## src/rtl/hazard_scoreboard.sv

```systemverilog
// Hazard unit for the in-order pipeline: multi-stage forwarding, long-latency busy
// scoreboard, CSR drain/serialise FSM, and a saturating stall-cycle counter.
module hazard_scoreboard #(
    parameter int unsigned XLEN  = 32,
    parameter int unsigned NREGS = 32,
    parameter int unsigned N_FWD = 2,
    parameter int unsigned CNT_W = 32
) (
    input  logic                       clk_i,
    input  logic                       rst_i,
    input  logic [$clog2(NREGS)-1:0]   id_rs1_addr_i,
    input  logic [$clog2(NREGS)-1:0]   id_rs2_addr_i,
    input  logic [$clog2(NREGS)-1:0]   id_rd_addr_i,
    input  logic                       id_long_lat_i,
    input  logic                       id_is_csr_i,
    input  logic                       instr_valid_i,
    input  logic                       load_pc_i,
    input  logic [$clog2(NREGS)-1:0]   ex_rs1_addr_i,
    input  logic [$clog2(NREGS)-1:0]   ex_rs2_addr_i,
    input  logic [N_FWD*$clog2(NREGS)-1:0] fwd_rd_i,
    input  logic [N_FWD-1:0]           fwd_wr_i,
    input  logic [N_FWD-1:0]           fwd_rdy_i,
    input  logic [N_FWD*XLEN-1:0]      fwd_data_i,
    input  logic                       pipe_busy_i,
    input  logic                       sb_set_i,
    input  logic [$clog2(NREGS)-1:0]   sb_set_rd_i,
    input  logic                       sb_clr_i,
    input  logic [$clog2(NREGS)-1:0]   sb_clr_rd_i,
    output logic                       rs1_fwd_o,
    output logic [XLEN-1:0]            rs1_fwd_data_o,
    output logic                       rs2_fwd_o,
    output logic [XLEN-1:0]            rs2_fwd_data_o,
    output logic                       if_id_stall_o,
    output logic                       if_id_flush_o,
    output logic                       id_ex_flush_o,
    output logic                       sb_pending_o,
    output logic [CNT_W-1:0]           stall_cnt_o
);

    localparam int unsigned AW = $clog2(NREGS);

    typedef enum logic [1:0] {IDLE, DRAIN, ISSUE} state_t;

    state_t           state_q, state_d;
    logic [NREGS-1:0] busy_q, busy_d;
    logic             raw, csr_hold;
    logic             hit1, hit2;
    logic [AW-1:0]    rd0;

    // Forwarding: youngest matching stage wins; an unready winner blocks older stages
    always_comb begin
        rs1_fwd_o      = 1'b0;
        rs1_fwd_data_o = '0;
        rs2_fwd_o      = 1'b0;
        rs2_fwd_data_o = '0;
        hit1           = 1'b0;
        hit2           = 1'b0;
        for (int unsigned i = 0; i < N_FWD; i++) begin
            if (!hit1 && ex_rs1_addr_i != '0 && fwd_wr_i[i] &&
                fwd_rd_i[i*AW +: AW] == ex_rs1_addr_i) begin
                hit1 = 1'b1;
                if (fwd_rdy_i[i]) begin
                    rs1_fwd_o      = 1'b1;
                    rs1_fwd_data_o = fwd_data_i[i*XLEN +: XLEN];
                end
            end
            if (!hit2 && ex_rs2_addr_i != '0 && fwd_wr_i[i] &&
                fwd_rd_i[i*AW +: AW] == ex_rs2_addr_i) begin
                hit2 = 1'b1;
                if (fwd_rdy_i[i]) begin
                    rs2_fwd_o      = 1'b1;
                    rs2_fwd_data_o = fwd_data_i[i*XLEN +: XLEN];
                end
            end
        end
    end

    // RAW: load-use against the youngest stage, busy sources, or WAW on a long-latency rd
    always_comb begin
        rd0 = fwd_rd_i[AW-1:0];
        raw = 1'b0;
        if (instr_valid_i) begin
            if (id_rs1_addr_i != '0 &&
                (busy_q[id_rs1_addr_i] ||
                 (fwd_wr_i[0] && !fwd_rdy_i[0] && rd0 == id_rs1_addr_i)))
                raw = 1'b1;
            if (id_rs2_addr_i != '0 &&
                (busy_q[id_rs2_addr_i] ||
                 (fwd_wr_i[0] && !fwd_rdy_i[0] && rd0 == id_rs2_addr_i)))
                raw = 1'b1;
            if (id_long_lat_i && busy_q[id_rd_addr_i])
                raw = 1'b1;
        end
    end

    // Scoreboard update; set is applied after clear so a same-rd collision stays busy
    always_comb begin
        busy_d = busy_q;
        if (sb_clr_i && sb_clr_rd_i != '0) busy_d[sb_clr_rd_i] = 1'b0;
        if (sb_set_i && sb_set_rd_i != '0) busy_d[sb_set_rd_i] = 1'b1;
    end

    assign sb_pending_o = |busy_q;

    // CSR serialisation FSM next state and stall/flush outputs
    always_comb begin
        state_d  = state_q;
        csr_hold = 1'b0;
        case (state_q)
            IDLE: begin
                csr_hold = id_is_csr_i && instr_valid_i;
                if (instr_valid_i && id_is_csr_i) state_d = DRAIN;
            end
            DRAIN: begin
                csr_hold = 1'b1;
                if (!pipe_busy_i && !sb_pending_o) state_d = ISSUE;
            end
            ISSUE:   state_d = IDLE;
            default: state_d = IDLE;
        endcase
        if (load_pc_i) state_d = IDLE;

        if_id_stall_o = (raw || csr_hold) && !load_pc_i;
        if_id_flush_o = load_pc_i || (state_q == ISSUE);
        id_ex_flush_o = load_pc_i || !instr_valid_i || raw || csr_hold;
    end

    always_ff @(posedge clk_i or posedge rst_i) begin
        if (rst_i) begin
            state_q     <= IDLE;
            busy_q      <= '0;
            stall_cnt_o <= '0;
        end else begin
            state_q <= state_d;
            busy_q  <= busy_d;
            if (if_id_stall_o && stall_cnt_o != '1)
                stall_cnt_o <= stall_cnt_o + CNT_W'(1);
        end
    end

endmodule

```

## config.mk

```make
export PLATFORM = ihp-sg13g2
export DESIGN_NAME = hazard_scoreboard
export DESIGN_NICKNAME = d
export VERILOG_FILES = /design/src/rtl/hazard_scoreboard.sv
export SDC_FILE = /design/constraint.sdc
export NUM_CORES = 1
export LEC_CHECK = 0
export ABC_AREA = 1
export BUFFER_PORTS_ARGS = -buffer_cell sg13g2_buf_2
export CAP_MARGIN = 15
export CELL_PAD_IN_SITES_DETAIL_PLACEMENT = 2
export CELL_PAD_IN_SITES_GLOBAL_PLACEMENT = 2
export CORE_ASPECT_RATIO = 0.5
export CORE_MARGIN = 20
export CORE_UTILIZATION = 30
export DETAILED_ROUTE_END_ITERATION = 16
export HOLD_SLACK_MARGIN = 0.06
export PLACE_DENSITY_LB_ADDON = 0.1
export SLEW_MARGIN = 40
export SYNTH_ARGS = -nofsm -noshare
export SYNTH_HDL_FRONTEND = slang
export SYNTH_SLANG_ARGS = --single-unit
```

## constraint.sdc

```tcl
create_clock -name clk_i -period 2.9 [get_ports clk_i]
set_input_delay 0.58 -clock clk_i [delete_from_list [all_inputs] [get_ports clk_i]]
set_output_delay 0.58 -clock clk_i [all_outputs]
set_load 0.02 [all_outputs]
```

==> flow_summary.toml, run 1 <==
[outcome]
status = "finished, violations left"
violations = "fanout limit"

[placement]
place.gp.congestion = 0.573
place_ws_ns = 0.0435
hpwl_mm = 29.0
io_buffer_count = 223

[timing]
finClkSkew_ns = 0.00842
tns_ns = 0
drv_slew = 0
slew_headroom = 0.845
worstMarginPinSlew_ns = 0.389
grt_setup_unrepaired = "false"
timing.fmax_ghz = 0.370
finalSetupViolCount = 0
setup_ws_ns = 0.199
period_share = 0.931
fanout_violations = 1
hold-worst-slack_ns = 0.300
fin_crit_ns = 2.70
hold_viol_final = 0

[pwr]
peakVddDrop_mv = 3.97
leakagePower_nw = 1230
p_per_area_mw_per_mm2 = 250

[drt]
metal2_length_mm = 19.6
metal4_length_um = 414
drt-initial-drc-count = 268
wl_per_cell_um = 31.0
routed-wl-metal3_mm = 14.6
antenna_left = 0
drc = 0
vias = 6659
viasPerCell = 5.96
wirelength_mm = 34.6
drtPass1Iterations = 4

[global_routing]
grt_pass1_vias = 7286
grt_max_degree = 17
overflow = 0
gr-usage-all-layers = 0.0876
antenna_found_initial = 0
grt_pass1_wl_mm = 52.3

[setup_path]
cp_slowest_stage_delay_ns = 0.15
cp.buffers_inverters = 5
path_depth = 15
path_max_fanout = 6
worstSetupPathType = "in2out"
critPathTopFamily = "compound AO/OA/AOI/OAI gates"
crit_required_ns = 2.32
cp_cell_sequence = "buf_2, inv_1, buf_2, nor2_1, a22oi_1, a21o_1, nand4_1, o21ai_1, and2_1, o21ai_1, o21ai_1, nand2_1, nand2_1, inv_1, buf_2"
critPathSlowestCell = "o21ai_1"
arrival_ns = 2.12
worstSetupEndpointType = "primary output"
worstSetupStartpointType = "primary input"
reg2regPathDepth = 16

[logic_synthesis]
syn_area_mm2 = 0.0100
yosysSeqAreaShare = 0.317
syn_area_per_cell_um2 = 12.1
synthDistinctLibCells = 26
syn_nets = 955
yosys_warnings = 1
ys_ff_latch = 65
synth_cells = 833

[finish]
final_cell_mix = "buf_2, o21ai_1, inv_1"
multi_input_area_mm2 = 0.00560
finalNetCount = 1227
layout_commonest_cell = "buf_2"
n_antenna_cell = 0
fillers = 2351
regArea_mm2 = 0.00318
utilization = 0.402
drive_gt1_frac = 0.239
synthToLayoutAreaGrowth_pct = 29.0

[floorplan]
coreArea_mm2 = 0.0322
std_cell_rows = 33
well_tap_count = 0
ios = 224
die_w_um = 299
die_area_mm2 = 0.0506
chipHeight_um = 169
initial_core_util = 0.312

[clock_network]
clockBufferDepth = 2
cts-htree-levels = 4
cts_hold_buf = 0
clk_pin_slew_ns = 0.03
cts_tree = "done"
numCtsBuffers = 17
root_buffer = "buf_8"
clk_latency_ns = 0.29
cts_sinks = 65

[min_path]
hold_path.class = "reg2reg"
holdPathStages = 2

[job]
drv_cap = 0
[sequential cells by signal, summed over array words and instances, names as in the netlist]
register,count
busy_q,31
stall_cnt_o,32
state_q,2
[timing repair]
| item | CTS | global route |
|---|---|---|
| endpoints found under the hold margin | 0 | 0 |
| setup endpoints to repair | 0 | 32 |
| setup buffers | 0 | 6 |
| gates resized for setup | 0 | 3 |
[metrics by stage]
step,area (um2),total power [mW],std cells
CTS,12900,3.27,1112
detailed placement,12100,2.07,1080
finish,13000,3.24,1118
floorplan,10000,1.83,833
global placement,12100,2.05,1080
global route,13000,3.38,1118
[worst min-delay path, delay by kind of cell (launching register included)]
| kind | cells | cell delay, ns |
|---|---|---|
| AO/OA/AOI/OAI | 1 | 0.04 |
| flip-flops | 1 | 0.19 |
| buffers and inverters | 1 | 0.04 |
[report_power, final]
group          switching [mW]  internal (mW)  total (mW)
Clock                   0.340          0.839        1.18
Sequential              0.120           1.39        1.51
Combinational           0.346          0.209       0.555
[area by class of cell]
type,count,share of cell area
timing repair buffer,303,0.206
sequential,65,0.246
multi-input combinational,596,0.433
inverter,122,0.0514
clock inverter,15,0.00630
clock buffer,17,0.0579
[worst paths after layout]
kind | startpoint | slack, ns | endpoint
hold reg to reg | stall_cnt_o[31]$_DFFE_PP0P_ | 0.30 | stall_cnt_o[31]$_DFFE_PP0P_
hold / removal | stall_cnt_o[31]$_DFFE_PP0P_ | 0.30 | stall_cnt_o[31]$_DFFE_PP0P_
setup / recovery | id_rs1_addr_i[0] | 0.20 | if_id_stall_o
min in group asynchronous | rst_i | 0.67 | stall_cnt_o[12]$_DFFE_PP0P_
setup reg to reg | stall_cnt_o[1]$_DFFE_PP0P_ | 0.30 | stall_cnt_o[2]$_DFFE_PP0P_
max in group asynchronous | rst_i | 1.55 | stall_cnt_o[1]$_DFFE_PP0P_
[synth_stat cells (all sizes together)]
cell type,number,area (um2)
o21ai,215,1950
inv,122,664
nand3,116,1050
nand2,82,624
dfrbpq,65,3180
buf,50,588
a21oi,39,354
xnor2,25,363
nor2,24,174
nand4,21,229
nor3,13,154
nor4,13,142
a22oi,11,119
xor2,11,160
nand2b,10,90.7
a21o,4,50.8
a221oi,4,58.1
nor2b,3,27.2
and2,2,18.1
and3,2,25.4
nand3b,1,12.7
[cells by family after synthesis]
group / count (synthesis) / synth area share
flops: 65 / 0.317
xor+xnor: 36 / 0.0520
simple gates: 287 / 0.254
buf+inv: 172 / 0.125
compound gates: 273 / 0.252
[per-layer routing]
metal   share of wire  global-route usage  vias to the layer above
Metal4          0.012            0.000777                        0
Metal3           0.42               0.131                       66
Metal1              -                   -                     3459
Metal5              0                   0                        -
Metal2           0.57               0.230                     3134
Power figures use the tool's default switching activity.
==> run 2: changes to the inputs <==
Settings changed: BUFFER_PORTS_ARGS -buffer_cell sg13g2_buf_2 to -buffer_cell sg13g2_buf_4.
==> flow_summary.toml, run 2 (same netlist as run 1, synthesis figures left out) <==
[outcome]
status = "finished, violations left"
violations = "fanout limit"

[finish]
n_antenna_cell = 0
drive_gt1_frac = 0.238
final_cells = 1115
top_regs = "stall_cnt_o x32, busy_q x31, state_q x2"
final_cell_mix = "buf_4, o21ai_1, inv_1"
largest_register_ff_count = 32
fillers = 2247
synthToLayoutAreaGrowth_pct = 40.7
layout_commonest_cell = "buf_4"
finalNetCount = 1224
top_register = "stall_cnt_o"

[placement]
place.gp.congestion = 0.576
place_inst = 1076
hpwl_mm = 29.9
io_buffer_count = 223

[global_routing]
grt_pass1_vias = 7259
gr-usage-all-layers = 0.0901
grt_pass1_wl_mm = 53.7
antenna_found_initial = 0
grt_max_degree = 17
overflow = 0

[clock_network]
cts_tree = "done"
cts-htree-levels = 4
root_buffer = "buf_8"
cts_sinks = 65
clockBufferDepth = 2
numCtsBuffers = 17
clk_pin_slew_ns = 0.03
cts_hold_buf = 0
clk_latency_ns = 0.29

[drt]
drtPass1Iterations = 4
antenna_left = 0
wl_per_cell_um = 31.7
drt-initial-drc-count = 268
vias = 6717
drc = 0
wirelength_mm = 35.4
viasPerCell = 6.02
routed-wl-metal3_mm = 14.9
metal4_length_um = 435
metal2_length_mm = 20.0

[setup_path]
r2r_start = "stall_cnt_o[1]$_DFFE_PP0P_"
worstSetupPathType = "reg2reg"
crit_required_ns = 3.06
worstSetupEndpointType = "flop"
ff2ff_setup_slack_ns = 0.27
reg2regPathDepth = 16
arrival_ns = 2.78
r2r_end = "stall_cnt_o[27]$_DFFE_PP0P_"
worstSetupStartpointType = "flop"
path_max_fanout = 8

[timing]
fanout_violations = 1
hold_viol_final = 0
finClkSkew_ns = 0.00801
drv_slew = 0
period_share = 0.906
finalSetupViolCount = 0
tns_ns = 0
worstMarginPinSlew_ns = 0.396
slew_headroom = 0.842
timing.fmax_ghz = 0.381
fin_crit_ns = 2.63

[floorplan]
std_cell_rows = 33
coreArea_mm2 = 0.0322
well_tap_count = 0
die_area_mm2 = 0.0506
initial_core_util = 0.312
ios = 224
die_w_um = 299
chipHeight_um = 169

[pwr]
p_per_area_mw_per_mm2 = 233
peakVddDrop_mv = 5.55
leakagePower_nw = 1200

[min_path]
hold_path.class = "reg2reg"
holdPathStages = 2
hold_start = "stall_cnt_o[31]$_DFFE_PP0P_"
hold_end = "stall_cnt_o[31]$_DFFE_PP0P_"

[job]
drv_cap = 0
[run 2: how the worst max path moves through the flow]
stage	to	depth (start not counted)	startpoint	slack (ns)
after floorplan	stall_cnt_o[19]$_DFFE_PP0P_	16	stall_cnt_o[0]$_DFFE_PP0P_	0.32
after global placement	stall_cnt_o[30]$_DFFE_PP0P_	17	stall_cnt_o[1]$_DFFE_PP0P_	0.12
after detailed placement	stall_cnt_o[30]$_DFFE_PP0P_	17	stall_cnt_o[1]$_DFFE_PP0P_	-0.10
after CTS	stall_cnt_o[27]$_DFFE_PP0P_	16	stall_cnt_o[1]$_DFFE_PP0P_	0.05
after global routing	stall_cnt_o[30]$_DFFE_PP0P_	17	stall_cnt_o[1]$_DFFE_PP0P_	-0.04
final	stall_cnt_o[27]$_DFFE_PP0P_	16	stall_cnt_o[1]$_DFFE_PP0P_	0.27
[run 2: worst max-delay path, stage by stage, from the launching register on]
cell and delay, ns:
dfrbpq_1 0.22, nand3_1 0.13, nor3_2 0.16, nand4_1 0.19
nor3_2 0.15, nand4_1 0.19, nor3_2 0.13, nand4_1 0.18
nor3_2 0.16, nand4_1 0.19, nor3_2 0.13, nand3_1 0.11
nand2_2 0.12, buf_4 0.15, buf_2 0.14, nand2_1 0.08
o21ai_1 0.05
[run 2: routing by layer]
metal	part of all wire	global-route usage	vias to the layer above
Metal1	-	-	3470
Metal2	0.57	0.235	3178
Metal3	0.42	0.136	69
Metal4	0.012	0	0
Metal5	0	0	-
[run 2: final cells by class]
class	count	area (um2)	area share
Multi-Input combinational cell	596	5600	0.397
Timing Repair Buffer	300	3840	0.272
Sequential cell	65	3180	0.225
Clock buffer	17	749	0.0530
Inverter	122	664	0.0470
Clock inverter	15	81.6	0.00578
[run 2: stage by stage]
step / setup slack, ns / utilization / instance area, um2 / total power, mW / hold slack (ns)
2_1_floorplan: 0.316 / - / 10000 / 1.83 / 0.280
3_3_place_gp: 0.117 / 0.411 / 13200 / 2.10 / 0.292
3_5_place_dp: -0.102 / 0.411 / 13200 / 2.13 / 0.307
4_1_cts: 0.0496 / 0.438 / 14100 / 3.32 / 0.315
5_1_grt: -0.0407 / 0.439 / 14100 / 3.43 / 0.325
6_report: 0.272 / 0.439 / 14100 / 3.29 / 0.305
[run 2: power by group]
part / switching (mW) / total [mW] / internal (mW)
registers: 0.120 / 1.51 / 1.39
clock network: 0.337 / 1.18 / 0.839
logic: 0.345 / 0.606 / 0.261
total: 0.803 / 3.29 / 2.49
[run 2: what timing repair did]
action / CTS / global route
gates resized for setup: 0 / 1
endpoints found under the setup margin: 19 / 29
pin swaps: 3 / 3
setup buffers: 3 / 4
